==> src/rtl/packet_pkg.sv <==
// Shared types and constants for the payload-path packet filter.
// Holds the filter FSM encoding, the debug view and the pass/drop decision rule.
package packet_pkg;

  localparam int MAC_W   = 48;
  localparam int ETYPE_W = 16;
  localparam logic [MAC_W-1:0] BROADCAST_MAC = 48'hFFFF_FFFF_FFFF;

  typedef enum logic [1:0] {
    FLT_IDLE,
    FLT_HDR,
    FLT_PASS,
    FLT_DROP
  } filter_state_e;

  typedef struct packed {
    filter_state_e        state;
    logic [MAC_W-1:0]     src_mac;
    logic [ETYPE_W-1:0]   etype;
    logic                 err;
  } filter_dbg_t;

  function automatic logic filter_pass(input logic               en,
                                       input logic [MAC_W-1:0]   dst,
                                       input logic [MAC_W-1:0]   match_mac,
                                       input logic [ETYPE_W-1:0] etype,
                                       input logic [ETYPE_W-1:0] match_etype);
    return !en || (((dst == match_mac) || (dst == BROADCAST_MAC)) && (etype == match_etype));
  endfunction

endpackage

==> src/rtl/packet_filter_if.sv <==
// Bundle of aligner-side inputs and forwarded-stream outputs of the packet filter.
// Handshake: every *_valid / strobe qualifies its data on that cycle only; there is
// no ready, so every valid beat or header is consumed the cycle it is presented.
interface packet_filter_if #(
  parameter int DATA_W = 64,
  parameter int BE_W   = 8,
  parameter int CNT_W  = 32
);
  import packet_pkg::*;

  logic [DATA_W-1:0]  iPayload;
  logic               iPayload_valid;
  logic [MAC_W-1:0]   iHeader_A;
  logic               iHeader_A_valid;
  logic [MAC_W-1:0]   iHeader_B;
  logic               iHeader_B_valid;
  logic [ETYPE_W-1:0] iHeader_C;
  logic               iHeader_C_valid;
  logic               iSop;
  logic               iEop;
  logic [BE_W-1:0]    iByte_enable;
  logic [MAC_W-1:0]   iMatch_mac;
  logic [ETYPE_W-1:0] iMatch_etype;
  logic               iFilter_en;

  logic [DATA_W-1:0]  oPayload;
  logic               oValid;
  logic               oSop;
  logic               oEop;
  logic [BE_W-1:0]    oByte_enable;
  logic [CNT_W-1:0]   oPass_cnt;
  logic [CNT_W-1:0]   oDrop_cnt;
  logic [CNT_W-1:0]   oErr_cnt;
  filter_dbg_t        oDbg;

  modport slave (
    input  iPayload, iPayload_valid, iHeader_A, iHeader_A_valid, iHeader_B, iHeader_B_valid,
           iHeader_C, iHeader_C_valid, iSop, iEop, iByte_enable, iMatch_mac, iMatch_etype,
           iFilter_en,
    output oPayload, oValid, oSop, oEop, oByte_enable, oPass_cnt, oDrop_cnt, oErr_cnt, oDbg
  );

  modport master (
    output iPayload, iPayload_valid, iHeader_A, iHeader_A_valid, iHeader_B, iHeader_B_valid,
           iHeader_C, iHeader_C_valid, iSop, iEop, iByte_enable, iMatch_mac, iMatch_etype,
           iFilter_en,
    input  oPayload, oValid, oSop, oEop, oByte_enable, oPass_cnt, oDrop_cnt, oErr_cnt, oDbg
  );

endinterface

==> src/rtl/sat_counter.sv <==
// Event counter that sticks at all-ones instead of wrapping.
module sat_counter #(
  parameter int CNT_W = 32
) (
  input  logic             clk_i,
  input  logic             rst_i,
  input  logic             inc_i,
  output logic [CNT_W-1:0] value_o
);

  logic [CNT_W-1:0] cnt_q, cnt_d;

  always_comb begin
    cnt_d = cnt_q;
    if (inc_i && (cnt_q != '1)) cnt_d = cnt_q + CNT_W'(1);
  end

  always_ff @(posedge clk_i or posedge rst_i) begin
    if (rst_i) cnt_q <= '0;
    else       cnt_q <= cnt_d;
  end

  assign value_o = cnt_q;

endmodule

==> src/rtl/packet_filter.sv <==
// Per-packet PASS/DROP filter on dst MAC + ethertype behind the payload aligner.
// Passed beats leave through one register stage; pass/drop/error packets are counted.
module packet_filter
  import packet_pkg::*;
#(
  parameter int DATA_W = 64,
  parameter int BE_W   = 8,
  parameter int CNT_W  = 32
) (
  input logic            iClk,
  input logic            iReset,
  packet_filter_if.slave bus
);

  filter_state_e      state_q, state_d;
  logic               err_q, err_d;
  logic               first_q, first_d;
  logic [MAC_W-1:0]   hdr_a_q, hdr_b_q;
  logic [ETYPE_W-1:0] hdr_c_q;

  logic [MAC_W-1:0]   dst_mac;
  logic               decide;
  logic               fwd, pass_inc, drop_inc, err_inc;

  logic               out_valid_q, out_valid_d;
  logic               out_sop_q, out_sop_d;
  logic               out_eop_q, out_eop_d;
  logic [BE_W-1:0]    out_be_q, out_be_d;
  logic [DATA_W-1:0]  out_data_q, out_data_d;

  // A strobe coincident with C must bypass the (still stale) header register.
  assign dst_mac = bus.iHeader_A_valid ? bus.iHeader_A : hdr_a_q;
  assign decide  = filter_pass(bus.iFilter_en, dst_mac, bus.iMatch_mac,
                               bus.iHeader_C, bus.iMatch_etype);

  always_comb begin
    state_d  = state_q;
    err_d    = err_q;
    first_d  = first_q;
    fwd      = 1'b0;
    pass_inc = 1'b0;
    drop_inc = 1'b0;
    err_inc  = 1'b0;
    case (state_q)
      FLT_IDLE: begin
        if (bus.iSop) begin
          state_d = FLT_HDR;
          err_d   = 1'b0;
        end
      end
      FLT_HDR: begin
        if (bus.iSop) begin
          err_inc = 1'b1;
          err_d   = 1'b0;
        end else if (bus.iHeader_C_valid) begin
          if (bus.iEop) begin
            state_d  = FLT_IDLE;
            pass_inc = decide;
            drop_inc = !decide;
          end else begin
            state_d = decide ? FLT_PASS : FLT_DROP;
            first_d = 1'b1;
          end
        end else if (bus.iEop) begin
          err_inc = 1'b1;
          state_d = FLT_IDLE;
        end else if (bus.iPayload_valid) begin
          err_inc = 1'b1;
          err_d   = 1'b1;
          state_d = FLT_DROP;
        end
      end
      FLT_PASS: begin
        if (bus.iSop) begin
          err_inc = 1'b1;
          state_d = FLT_HDR;
        end else begin
          if (bus.iPayload_valid) begin
            fwd     = 1'b1;
            first_d = 1'b0;
          end
          if (bus.iEop) begin
            pass_inc = 1'b1;
            state_d  = FLT_IDLE;
          end
        end
      end
      FLT_DROP: begin
        // Errored packets were already counted when the error was seen.
        if (bus.iSop) begin
          err_inc = !err_q;
          err_d   = 1'b0;
          state_d = FLT_HDR;
        end else if (bus.iEop) begin
          drop_inc = !err_q;
          state_d  = FLT_IDLE;
        end
      end
      default: state_d = FLT_IDLE;
    endcase
  end

  always_comb begin
    out_valid_d = fwd;
    out_sop_d   = fwd && first_q;
    out_eop_d   = fwd && bus.iEop;
    out_be_d    = fwd ? bus.iByte_enable : '0;
    out_data_d  = fwd ? bus.iPayload : out_data_q;
  end

  always_ff @(posedge iClk or posedge iReset) begin
    if (iReset) begin
      state_q     <= FLT_IDLE;
      err_q       <= 1'b0;
      first_q     <= 1'b0;
      out_valid_q <= 1'b0;
      out_sop_q   <= 1'b0;
      out_eop_q   <= 1'b0;
      out_be_q    <= '0;
      out_data_q  <= '0;
    end else begin
      state_q     <= state_d;
      err_q       <= err_d;
      first_q     <= first_d;
      out_valid_q <= out_valid_d;
      out_sop_q   <= out_sop_d;
      out_eop_q   <= out_eop_d;
      out_be_q    <= out_be_d;
      out_data_q  <= out_data_d;
    end
  end

  always_ff @(posedge iClk or posedge iReset) begin
    if (iReset) begin
      hdr_a_q <= '0;
      hdr_b_q <= '0;
      hdr_c_q <= '0;
    end else begin
      if (bus.iHeader_A_valid) hdr_a_q <= bus.iHeader_A;
      if (bus.iHeader_B_valid) hdr_b_q <= bus.iHeader_B;
      if (bus.iHeader_C_valid) hdr_c_q <= bus.iHeader_C;
    end
  end

  sat_counter #(.CNT_W(CNT_W)) u_pass_cnt (
    .clk_i(iClk), .rst_i(iReset), .inc_i(pass_inc), .value_o(bus.oPass_cnt)
  );
  sat_counter #(.CNT_W(CNT_W)) u_drop_cnt (
    .clk_i(iClk), .rst_i(iReset), .inc_i(drop_inc), .value_o(bus.oDrop_cnt)
  );
  sat_counter #(.CNT_W(CNT_W)) u_err_cnt (
    .clk_i(iClk), .rst_i(iReset), .inc_i(err_inc), .value_o(bus.oErr_cnt)
  );

  assign bus.oPayload     = out_data_q;
  assign bus.oValid       = out_valid_q;
  assign bus.oSop         = out_sop_q;
  assign bus.oEop         = out_eop_q;
  assign bus.oByte_enable = out_be_q;
  assign bus.oDbg         = '{state: state_q, src_mac: hdr_b_q, etype: hdr_c_q, err: err_q};

endmodule

==> src/flat_wrapper.sv <==
// flat-port wrapper written by rule: the top's interface ports become plain ports
module packet_filter_flat import packet_pkg::*;
#(
  parameter int DATA_W = 64,
  parameter int BE_W   = 8,
  parameter int CNT_W  = 32
)
  (iClk, iReset, bus_iPayload, bus_iPayload_valid, bus_iHeader_A, bus_iHeader_A_valid, bus_iHeader_B, bus_iHeader_B_valid, bus_iHeader_C, bus_iHeader_C_valid, bus_iSop, bus_iEop, bus_iByte_enable, bus_iMatch_mac, bus_iMatch_etype, bus_iFilter_en, bus_oPayload, bus_oValid, bus_oSop, bus_oEop, bus_oByte_enable, bus_oPass_cnt, bus_oDrop_cnt, bus_oErr_cnt, bus_oDbg);
  packet_filter_if #(.DATA_W(DATA_W), .BE_W(BE_W), .CNT_W(CNT_W)) bus_i ();
  input logic iClk;
  input logic iReset;
  input wire logic [$bits(bus_i.iPayload)-1:0] bus_iPayload;
  input wire logic [$bits(bus_i.iPayload_valid)-1:0] bus_iPayload_valid;
  input wire logic [$bits(bus_i.iHeader_A)-1:0] bus_iHeader_A;
  input wire logic [$bits(bus_i.iHeader_A_valid)-1:0] bus_iHeader_A_valid;
  input wire logic [$bits(bus_i.iHeader_B)-1:0] bus_iHeader_B;
  input wire logic [$bits(bus_i.iHeader_B_valid)-1:0] bus_iHeader_B_valid;
  input wire logic [$bits(bus_i.iHeader_C)-1:0] bus_iHeader_C;
  input wire logic [$bits(bus_i.iHeader_C_valid)-1:0] bus_iHeader_C_valid;
  input wire logic [$bits(bus_i.iSop)-1:0] bus_iSop;
  input wire logic [$bits(bus_i.iEop)-1:0] bus_iEop;
  input wire logic [$bits(bus_i.iByte_enable)-1:0] bus_iByte_enable;
  input wire logic [$bits(bus_i.iMatch_mac)-1:0] bus_iMatch_mac;
  input wire logic [$bits(bus_i.iMatch_etype)-1:0] bus_iMatch_etype;
  input wire logic [$bits(bus_i.iFilter_en)-1:0] bus_iFilter_en;
  output wire logic [$bits(bus_i.oPayload)-1:0] bus_oPayload;
  output wire logic [$bits(bus_i.oValid)-1:0] bus_oValid;
  output wire logic [$bits(bus_i.oSop)-1:0] bus_oSop;
  output wire logic [$bits(bus_i.oEop)-1:0] bus_oEop;
  output wire logic [$bits(bus_i.oByte_enable)-1:0] bus_oByte_enable;
  output wire logic [$bits(bus_i.oPass_cnt)-1:0] bus_oPass_cnt;
  output wire logic [$bits(bus_i.oDrop_cnt)-1:0] bus_oDrop_cnt;
  output wire logic [$bits(bus_i.oErr_cnt)-1:0] bus_oErr_cnt;
  output wire logic [$bits(bus_i.oDbg)-1:0] bus_oDbg;
  assign bus_i.iPayload = bus_iPayload;
  assign bus_i.iPayload_valid = bus_iPayload_valid;
  assign bus_i.iHeader_A = bus_iHeader_A;
  assign bus_i.iHeader_A_valid = bus_iHeader_A_valid;
  assign bus_i.iHeader_B = bus_iHeader_B;
  assign bus_i.iHeader_B_valid = bus_iHeader_B_valid;
  assign bus_i.iHeader_C = bus_iHeader_C;
  assign bus_i.iHeader_C_valid = bus_iHeader_C_valid;
  assign bus_i.iSop = bus_iSop;
  assign bus_i.iEop = bus_iEop;
  assign bus_i.iByte_enable = bus_iByte_enable;
  assign bus_i.iMatch_mac = bus_iMatch_mac;
  assign bus_i.iMatch_etype = bus_iMatch_etype;
  assign bus_i.iFilter_en = bus_iFilter_en;
  assign bus_oPayload = bus_i.oPayload;
  assign bus_oValid = bus_i.oValid;
  assign bus_oSop = bus_i.oSop;
  assign bus_oEop = bus_i.oEop;
  assign bus_oByte_enable = bus_i.oByte_enable;
  assign bus_oPass_cnt = bus_i.oPass_cnt;
  assign bus_oDrop_cnt = bus_i.oDrop_cnt;
  assign bus_oErr_cnt = bus_i.oErr_cnt;
  assign bus_oDbg = bus_i.oDbg;
  packet_filter #(.DATA_W(DATA_W), .BE_W(BE_W), .CNT_W(CNT_W)) u_core (.iClk(iClk), .iReset(iReset), .bus(bus_i));
endmodule
==> config.mk <==
export PLATFORM = ihp-sg13g2
export DESIGN_NAME = packet_filter_flat
export DESIGN_NICKNAME = d
export VERILOG_FILES = /design/src/rtl/packet_pkg.sv /design/src/rtl/packet_filter_if.sv /design/src/rtl/sat_counter.sv /design/src/rtl/packet_filter.sv /design/src/flat_wrapper.sv
export SDC_FILE = /design/constraint.sdc
export NUM_CORES = 1
export LEC_CHECK = 0
export BUFFER_PORTS_ARGS = -buffer_cell sg13g2_buf_2
export CORE_ASPECT_RATIO = 0.5
export CORE_MARGIN = 22
export CORE_UTILIZATION = 46
export CTS_CLUSTER_DIAMETER = 150
export CTS_CLUSTER_SIZE = 7
export DETAILED_ROUTE_END_ITERATION = 10
export GPL_ROUTABILITY_DRIVEN = 0
export PLACE_DENSITY = 0.78
export SETUP_SLACK_MARGIN = 0.5
export SYNTH_ARGS = -nofsm -noshare
export SYNTH_HDL_FRONTEND = slang
export SYNTH_SLANG_ARGS = --single-unit
==> constraint.sdc <==
create_clock -name iClk -period 6.3 [get_ports iClk]
set_input_delay 0.945 -clock iClk [delete_from_list [all_inputs] [get_ports iClk]]
set_output_delay 0.945 -clock iClk [all_outputs]
set_load 0.01 [all_outputs]
==> out/metrics.yaml, run 1 <==
die_w_um: 364
clk_latency_ns: 0.27
power_per_cell_area_mw_per_mm2: 171
ys_seq_area_frac: 0.599
tap_cells: 0
seqPwrFrac: 0.536
hold_start: "u_core.first_q"
place_ws_ns: 2.56
cts_sinks: 287
critical_path_required_ns: 6.43
tns_ns: 0
tightest_slew_ns: 0.438
ys_ff_latch: 287
hp-class: "flip-flop to flip-flop"
syn_inst: 990
yosysWarnings: 1
drive_above_1_share: 0.381
syn_to_final_growth_pct: 30.0
min_period_ns: 3.55
grt_overflow: 0
r2r_start: "u_core.u_pass_cnt.value_o[8]"
leakage_uw: 1.51
cts_resized: 0
cp-startpoint: "bus_iHeader_A_valid"
port_buffers: 494
antenna_found_initial: 0
cp-start-kind: "primary input"
syn-num-nets: 1247
drv_fanout: 0
setup_violations: 0
slew-limit-headroom: 0.825
arrival_ns: 3.68
netSwitchingFraction: 0.179
cp_max_fo: 8
max-clock-path-buffers: 3
finalClockSkew_ns: 0.00704
synth_comb_area_leader: "multiplexers"
syn_area_per_cell_um2: 23.7
synth-compound-area-share: 0.0130
wl_mm: 62.6
cts-root-buf: "buf_16"
ctsHtreeMaxLevel: 3
wl_per_cell_um: 39.6
path_clk_slew_ns: 0.02
timing.hold.ws_ns: 0.278
status: "finished clean"
hold_viol: 0
hold_buffers: 0
netlist_area_mm2: 0.0235
grt_max_degree: 9
yosysUniqueCellTypes: 35
initial_utilization: 0.464
io_pins: 495
nets: 1834
grt_pass1_wl_mm: 88.9
drt_first_iter_violations: 646
cts_setup_buffers: 0
cts_tree: "built"
fp.dieH_um: 204
muxShareOfSynthArea: 0.140
clkPwrFrac: 0.366
rsz0062_at_grt: "no"
track_usage: 0.107
comb_power_share: 0.099
setup_ws_ns: 2.75
p_sw_uw: 933
synth-simple-area-share: 0.121
synth_xor_area_frac: 0.0933
cp-end-kind: "flip-flop"
slew_violations: 0
dieArea_mm2: 0.0741
viasPerCell: 6.41
grt_pass1_vias: 10400
firstDrtPassIters: 5
diodes: 0
rows: 42
max_freq_ghz: 0.282
vias: 10100
post-route-util: 0.603
drc: 0
core-area_mm2: 0.0507
vdd_drop_max_mv: 2.65
drtAntennaViolNets: 0
cts_inserted_buffers: 50
period_share: 0.563
cap_violations: 0
worstSetupPathType: "primary input to flip-flop"
dpl.hpwl_mm: 52.2
intPower_uw: 4280
## power by group through the flow
| stage | Combinational [uW] | Clock, uW | Sequential, uW |
|---|---|---|---|
| 2_1_floorplan | 211 | 0 | 2840 |
| 3_3_place_gp | 503 | 0 | 2800 |
| 3_5_place_dp | 511 | 0 | 2810 |
| 4_1_cts | 515 | 1910 | 2790 |
| 5_1_grt | 549 | 1980 | 2810 |
| 6_report | 514 | 1910 | 2790 |
## routing by layer
layer / wire [um] / up-vias / global-route usage / part of all wire
Metal5: 0 / - / 0 / 0
Metal2: 40000 / 4924 / 0.323 / 0.64
Metal4: 2920 / 0 / 0.00288 / 0.047
Metal1: - / 4875 / - / -
Metal3: 19700 / 343 / 0.123 / 0.31
## worst paths after layout
kind / end / slack (ns) / depth (start not counted)
hold reg to reg: u_core.bus.oSop / 0.28 / 1
max in group asynchronous: u_core.hdr_a_q[17] / 3.75 / 8
setup / recovery: u_core.u_pass_cnt.value_o[17] / 2.75 / 14
hold / removal: u_core.bus.oSop / 0.28 / 1
min in group asynchronous: u_core.hdr_b_q[3] / 0.94 / 2
setup reg to reg: u_core.u_pass_cnt.value_o[12] / 3.96 / 10
## cells in the mapped netlist, drive strengths merged
master	n	share of area
dfrbpq	287	0.60
mux2	179	0.14
xor2	77	0.048
xnor2	74	0.046
buf	47	0.028
nand3	39	0.015
nand4	37	0.017
nor4	35	0.023
nand2	33	0.010
inv	31	0.0072
nor3	26	0.014
nor2	25	0.0077
and2	17	0.0066
and3	16	0.0087
and4	13	0.0082
nor2b	12	0.0048
a21oi	8	0.0031
a22oi	8	0.0037
nand2b	7	0.0027
o21ai	7	0.0027
or2	4	0.0015
a21o	3	0.0016
a221oi	3	0.0019
nand3b	2	0.0011
## registers in the layout, indices dropped and copies added (netlist names), 2 cells and up
register                   cells
u_core.bus.oByte_enable        8
u_core.bus.oPayload           64
u_core.hdr_a_q                48
u_core.hdr_b_q                48
u_core.hdr_c_q                16
u_core.state_q                 2
u_core.u_drop_cnt.value_o     32
u_core.u_err_cnt.value_o      32
u_core.u_pass_cnt.value_o     32
## critical path: stages
cell	delay, ns
buf_2	0.10
buf_1	0.17
buf_1	0.24
buf_1	0.24
mux2_2	0.24
xor2_1	0.10
nor4_1	0.21
nand4_1	0.18
nor4_2	0.28
a221oi_1	0.26
buf_1	0.21
buf_1	0.21
nor4_2	0.16
xnor2_1	0.13
## stage by stage
step | std cells | area [um2] | power (uW)
2_1_floorplan | 990 | 23500 | 3050
3_3_place_gp | 1525 | 28000 | 3300
3_5_place_dp | 1525 | 28000 | 3320
4_1_cts | 1582 | 30500 | 5220
5_1_grt | 1582 | 30500 | 5340
6_report | 1582 | 30500 | 5210
## cell families after synthesis
kind of cell,after synthesis
flip-flops,287
AND/OR/NAND/NOR,266
multiplexers,179
XOR/XNOR,151
buffers and inverters,78
AO/OA/AOI/OAI,29
## final cells by class
type	instances	area [um2]
Fill cell	2422	20100
Sequential cell	287	14100
Multi-Input combinational cell	625	8610
Timing Repair Buffer	582	5120
Clock buffer	57	2590
Inverter	31	171
## cell usage in the layout (no fill, tap or decap), types with 17 or more instances in the layout
cell        n
and2_1     17
buf_1      88
mux2_2     18
inv_1      30
nand2_1    32
nor2_1     25
nand3_1    39
buf_2     494
nand4_1    37
dfrbpq_1  287
nor4_1     20
buf_16     57
xor2_1     77
mux2_1    161
xnor2_1    74
(Power assumes the default switching activity.)
==> run 2: changes to the inputs <==
- ABC_AREA: default -> 1
- CORE_UTILIZATION: 46 -> 48
- PLACE_DENSITY: 0.78 -> 0.77
- clock period: 6.3 -> 3.35 ns (I/O delays scaled with it)
==> out/metrics.yaml, run 2 <==
ctsHtreeMaxLevel: 3
slew-limit-headroom: 0.875
post-route-util: 0.648
hp-class: "flip-flop to flip-flop"
multi_input_area_mm2: 0.00902
syn_to_final_growth_pct: 31.6
grt_pass1_vias: 11300
synth-simple-area-share: 0.169
cts_inserted_buffers: 50
cts_sinks: 287
ys_top_cells_by_count: "dfrbpq_1 (287), nand2_1 (215), inv_1 (138)"
viasPerCell: 5.78
synth_xor_area_frac: 0.0665
port_buffers: 494
netSwitchingFraction: 0.200
wl_mm: 63.4
hold_buffers: 0
netlist.area_leader.share: 0.581
cp_slowest_stage_delay_ns: 0.20
die_w_um: 362
slew_violations: 0
synth.area.top_cells: "dfrbpq_1 (58%), mux2_1 (10%), nand2_1 (6.4%)"
worstSetupPathType: "primary input to flip-flop"
grt_overflow: 0
core-area_mm2: 0.0492
rsz0062_at_grt: "yes"
wl_per_cell_um: 32.9
muxShareOfSynthArea: 0.101
path_clk_slew_ns: 0.02
antenna_found_initial: 0
cts_tree: "built"
cp-start-kind: "primary input"
nets: 2177
initial_utilization: 0.493
cp_slowest_cell: "mux2_1"
dieArea_mm2: 0.0734
vias: 11100
fillers: 2328
status: "finished clean"
grt_pass1_wl_mm: 90.5
drive_above_1_share: 0.308
max_freq_ghz: 0.376
yosysWarnings: 1
cp_max_fo: 8
place_area_mm2: 0.0291
seqPwrFrac: 0.524
finalClockSkew_ns: 0.00577
period_share: 0.794
yosysUniqueCellTypes: 27
intPower_uw: 8600
power_per_cell_area_mw_per_mm2: 337
max-clock-path-buffers: 3
comb_power_share: 0.144
netlist_area_mm2: 0.0242
synth-compound-area-share: 0.0333
fp.dieH_um: 203
io_pins: 495
clk_latency_ns: 0.27
arrival_ns: 2.80
grt_max_degree: 9
dpl.hpwl_mm: 51.9
hold_viol: 0
leakage_uw: 1.33
layout_commonest_cell: "buf_2"
drc: 0
ys_seq_area_frac: 0.581
p_sw_uw: 2150
tap_cells: 0
drv_fanout: 0
vdd_drop_max_mv: 6.00
seq_area_mm2: 0.0141
drtAntennaViolNets: 0
yosys_most_used_dff: "dfrbpq_1"
synth_most_common_cell: "dfrbpq_1"
firstDrtPassIters: 4
critical_path_required_ns: 3.49
track_usage: 0.108
syn_area_per_cell_um2: 18.7
tightest_slew_ns: 0.314
diodes: 0
final_cell_mix: "buf_2 (507), dfrbpq_1 (287), nand2_1 (215)"
cp-end-kind: "flip-flop"
ys_ff_latch: 287
setup_violations: 0
crit_chain: "buf_2, buf_1, buf_2, buf_2, mux2_1, xor2_1, nor4_1, nand4_1, nor2_1, nand3_1, nand2_1, nand2_1, nand2_1, nand2_1, a21oi_2, nand2_2, buf_2, buf_1, nor2_1, xnor2_1"
final_area_mm2: 0.0319
synth_area_leader_cell: "dfrbpq_1"
rows: 41
power_uw: 10800
cap_violations: 0
min_period_ns: 2.66
synth_comb_area_leader: "simple AND/OR/NAND/NOR gates"
syn_inst: 1297
cts-root-buf: "buf_16"
clkPwrFrac: 0.332
drt_first_iter_violations: 639
largest_reg_flops: 64
syn-num-nets: 1554
tns_ns: 0
[run 2: final timing paths]
check	end	start	slack (ns)	cells after the start
max in group asynchronous	u_core.hdr_a_q[38]	iReset	1.94	6
min	u_core.bus.oSop	u_core.first_q	0.27	2
min reg2reg	u_core.bus.oSop	u_core.first_q	0.27	2
min in group asynchronous	u_core.hdr_b_q[3]	iReset	0.48	2
max	u_core.u_pass_cnt.value_o[8]	bus_iHeader_A_valid	0.69	20
max reg2reg	u_core.u_pass_cnt.value_o[8]	u_core.u_pass_cnt.value_o[0]	0.73	20
[run 2: routing by layer]
layer	track usage	up-vias	wire length [um]
Metal1	-	5718	-
Metal2	0.314	5156	39600
Metal3	0.136	262	21600
Metal4	0.00359	0	2180
Metal5	0	-	0
[run 2: cells by family after synthesis]
| logic type | after synthesis |
|---|---|
| AOI/OAI and AO/OA | 85 |
| xor gates and xnor gates | 111 |
| buffers and inverters | 189 |
| DFF | 287 |
| muxes | 135 |
| and+or+nand+nor | 490 |
[run 2: stage by stage]
| step | setup WS, ns | cells | hold slack (ns) |
|---|---|---|---|
| 2_1_floorplan | 0.778 | 1297 | 0.255 |
| 5_1_grt | 0.446 | 1925 | 0.290 |
| 6_report | 0.691 | 1925 | 0.273 |
| 3_3_place_gp | 0.348 | 1854 | 0.267 |
| 4_1_cts | 0.550 | 1911 | 0.273 |
| 3_5_place_dp | 0.294 | 1854 | 0.272 |
[run 2: worst max-delay path: cells and delay by family]
| family | cells | cell delay [ns] |
|---|---|---|
| buffers and inverters | 6 | 0.75 |
| muxes | 1 | 0.20 |
| xor gates and xnor gates | 2 | 0.22 |
| AOI/OAI and AO/OA | 1 | 0.11 |
| and+or+nand+nor | 10 | 1.00 |
[run 2: area by class of cell]
class,count,area share
Clock buffer,57,0.0811
Sequential cell,287,0.441
Inverter,139,0.0240
Timing Repair Buffer,621,0.171
Multi-Input combinational cell,821,0.283
[run 2: timing repair]
action,CTS,global route
resized for setup,0,15
setup buffers,0,14
endpoints found under the setup margin,0,92
[run 2: power groups by stage]
stage | Clock (uW) | Combinational, uW | Sequential [uW]
finish | 3570 | 1540 | 5630
CTS | 3600 | 1540 | 5640
floorplan | 0 | 667 | 5710
detailed placement | 0 | 1530 | 5660
global placement | 0 | 1510 | 5650
global route | 3720 | 1660 | 5680
==> run 3: changes to the inputs <==
- CORE_UTILIZATION: 48 -> 47
- PLACE_DENSITY: 0.77 -> 0.79
- clock period: 3.35 -> 2.2 ns (I/O delays scaled with it)
==> out/metrics.yaml, run 3 (synthesized netlist as in run 2, its figures left out) <==
grt_pass1_wl_mm: 111
hold_depth: 2
cts_sinks: 287
setup_ws_ns: -0.458
critical_path_required_ns: 2.36
clkPwrFrac: 0.325
cp_max_fo: 2
firstDrtPassIters: 5
p_sw_uw: 3780
worstSetupPathType: "flip-flop to flip-flop"
drt_first_iter_violations: 1444
drv_fanout: 0
slew-limit-headroom: 0.882
track_usage: 0.131
clk_latency_ns: 0.28
diodes: 0
netSwitchingFraction: 0.217
r2r_cells: 29
slew_violations: 0
fillers: 1972
hold_viol: 0
violations: "negative setup slack"
seqPwrFrac: 0.493
layout_commonest_cell: "buf_2"
grt_overflow: 0
hp-class: "primary input to flip-flop"
vias: 14500
wl_per_cell_um: 36.0
grt_max_degree: 9
layout.cells.non_filler: 2321
cp-start-kind: "flip-flop"
leakage_uw: 1.26
cap_violations: 0
initial_utilization: 0.476
setup_violations: 87
timing.hold.ws_ns: 0.203
grt_pass1_vias: 13500
fp.dieH_um: 205
worstHoldEndpoint: "u_core.bus.oByte_enable[5]"
intPower_uw: 13700
power_per_cell_area_mw_per_mm2: 475
antenna_found_initial: 0
die_w_um: 365
max_freq_ghz: 0.376
tightest_slew_ns: 0.297
dpl.hpwl_mm: 54.2
final_area_mm2: 0.0368
io_pins: 495
final_cell_mix: "buf_2 (547), buf_1 (415), dfrbpq_1 (279)"
worst_r2r_endpoint: "u_core.u_err_cnt.value_o[7]"
place_area_mm2: 0.0305
hold_start: "bus_iByte_enable[5]"
arrival_ns: 2.82
largest_reg_flops: 64
viasPerCell: 6.24
rows: 42
finalClockSkew_ns: 0.0135
tap_cells: 0
r2r_slack_ns: -0.46
port_buffers: 494
place_inst: 1965
hold_buffers: 0
syn_to_final_growth_pct: 51.8
drc: 0
status: "complete, but fails checks"
rsz0062_at_grt: "yes"
dieArea_mm2: 0.0747
vdd_drop_max_mv: 7.26
crit_path_frequent_cell: "buf_1"
ctsHtreeMaxLevel: 3
post-route-util: 0.722
cp-end-kind: "flip-flop"
comb_power_share: 0.182
drtAntennaViolNets: 0
drive_above_1_share: 0.374
cts_tree: "built"
nets: 2557
period_share: 1.21
wl_mm: 83.6
max-clock-path-buffers: 3
cts-root-buf: "buf_16"
cp_slowest_cell: "dfrbpq_2"
cts_inserted_buffers: 50
core-area_mm2: 0.0509
min_period_ns: 2.66
r2r_start: "u_core.u_err_cnt.value_o[1]"
path_clk_slew_ns: 0.03
cp_slowest_stage_delay_ns: 0.19
==> run 3: cell types whose count changed in the layout (fill, tap and decap cells not counted), moves of 17 or more <==
cell / before / now
buf_1: 113 / 415
buf_16: 57 / 74
buf_2: 507 / 547
buf_8: 0 / 32
nand2_1: 215 / 95
nand2_2: 7 / 127
nor2_1: 65 / 48
nor2_2: 2 / 19
==> run 3: worst max path at each step <==
stage                                      from                             to  cells past startpoint
finish              u_core.u_err_cnt.value_o[1]    u_core.u_err_cnt.value_o[7]                     29
global route        u_core.u_err_cnt.value_o[0]    u_core.u_err_cnt.value_o[7]                     29
CTS                 u_core.u_err_cnt.value_o[1]    u_core.u_err_cnt.value_o[0]                     18
detailed placement          bus_iHeader_A_valid  u_core.u_pass_cnt.value_o[24]                     18
global placement            bus_iHeader_A_valid   u_core.u_pass_cnt.value_o[2]                     17
floorplan           u_core.u_err_cnt.value_o[0]    u_core.u_err_cnt.value_o[0]                     19
==> run 3: per-stage QoR <==
| step | TNS [ns] | power, uW | setup WS [ns] |
|---|---|---|---|
| 2_1_floorplan | -1.57 | 9770 | -0.0588 |
| 3_3_place_gp | -8.31 | 11100 | -0.210 |
| 3_5_place_dp | -10.23 | 11100 | -0.240 |
| 4_1_cts | 0 | 17000 | 0.0432 |
| 5_1_grt | -32.74 | 17900 | -0.524 |
| 6_report | -18.02 | 17500 | -0.458 |
==> run 3: cell type report <==
| class | count | area (um2) | share of cell area |
|---|---|---|---|
| inverter | 139 | 795 | 0.0216 |
| timing repair buffer | 1001 | 9470 | 0.258 |
| sequential | 287 | 14100 | 0.383 |
| clock buffer | 73 | 2700 | 0.0735 |
| multi-input combinational | 821 | 9720 | 0.264 |
==> run 3: timing repair <==
action	CTS	global route
setup buffers	256	27
setup endpoints to repair	97	97
endpoints found under the hold margin	0	0
pin swaps	38	62
resized for setup	99	128
==> run 3: power groups by stage <==
stage	Clock [uW]	Sequential, uW	Combinational [uW]
floorplan	0	8690	1080
global placement	0	8590	2470
detailed placement	0	8620	2520
CTS	5560	8580	2860
global route	5840	8660	3380
finish	5670	8600	3190
==> run 3: critical path, delay by kind of cell, from the launching register on <==
family                 cells  cell delay, ns
flip-flops                 1            0.19
AND/OR/NAND/NOR            8            0.66
buffers and inverters     20            1.56
XOR/XNOR                   1            0.16
==> run 3: routing by layer <==
layer,vias up,part of all wire,routed length [um],GRT usage
Metal1,6502,-,-,-
Metal2,6898,0.57,47700,0.386
Metal3,1068,0.30,25400,0.144
Metal4,20,0.13,10500,0.0258
Metal5,-,0.00094,79,0
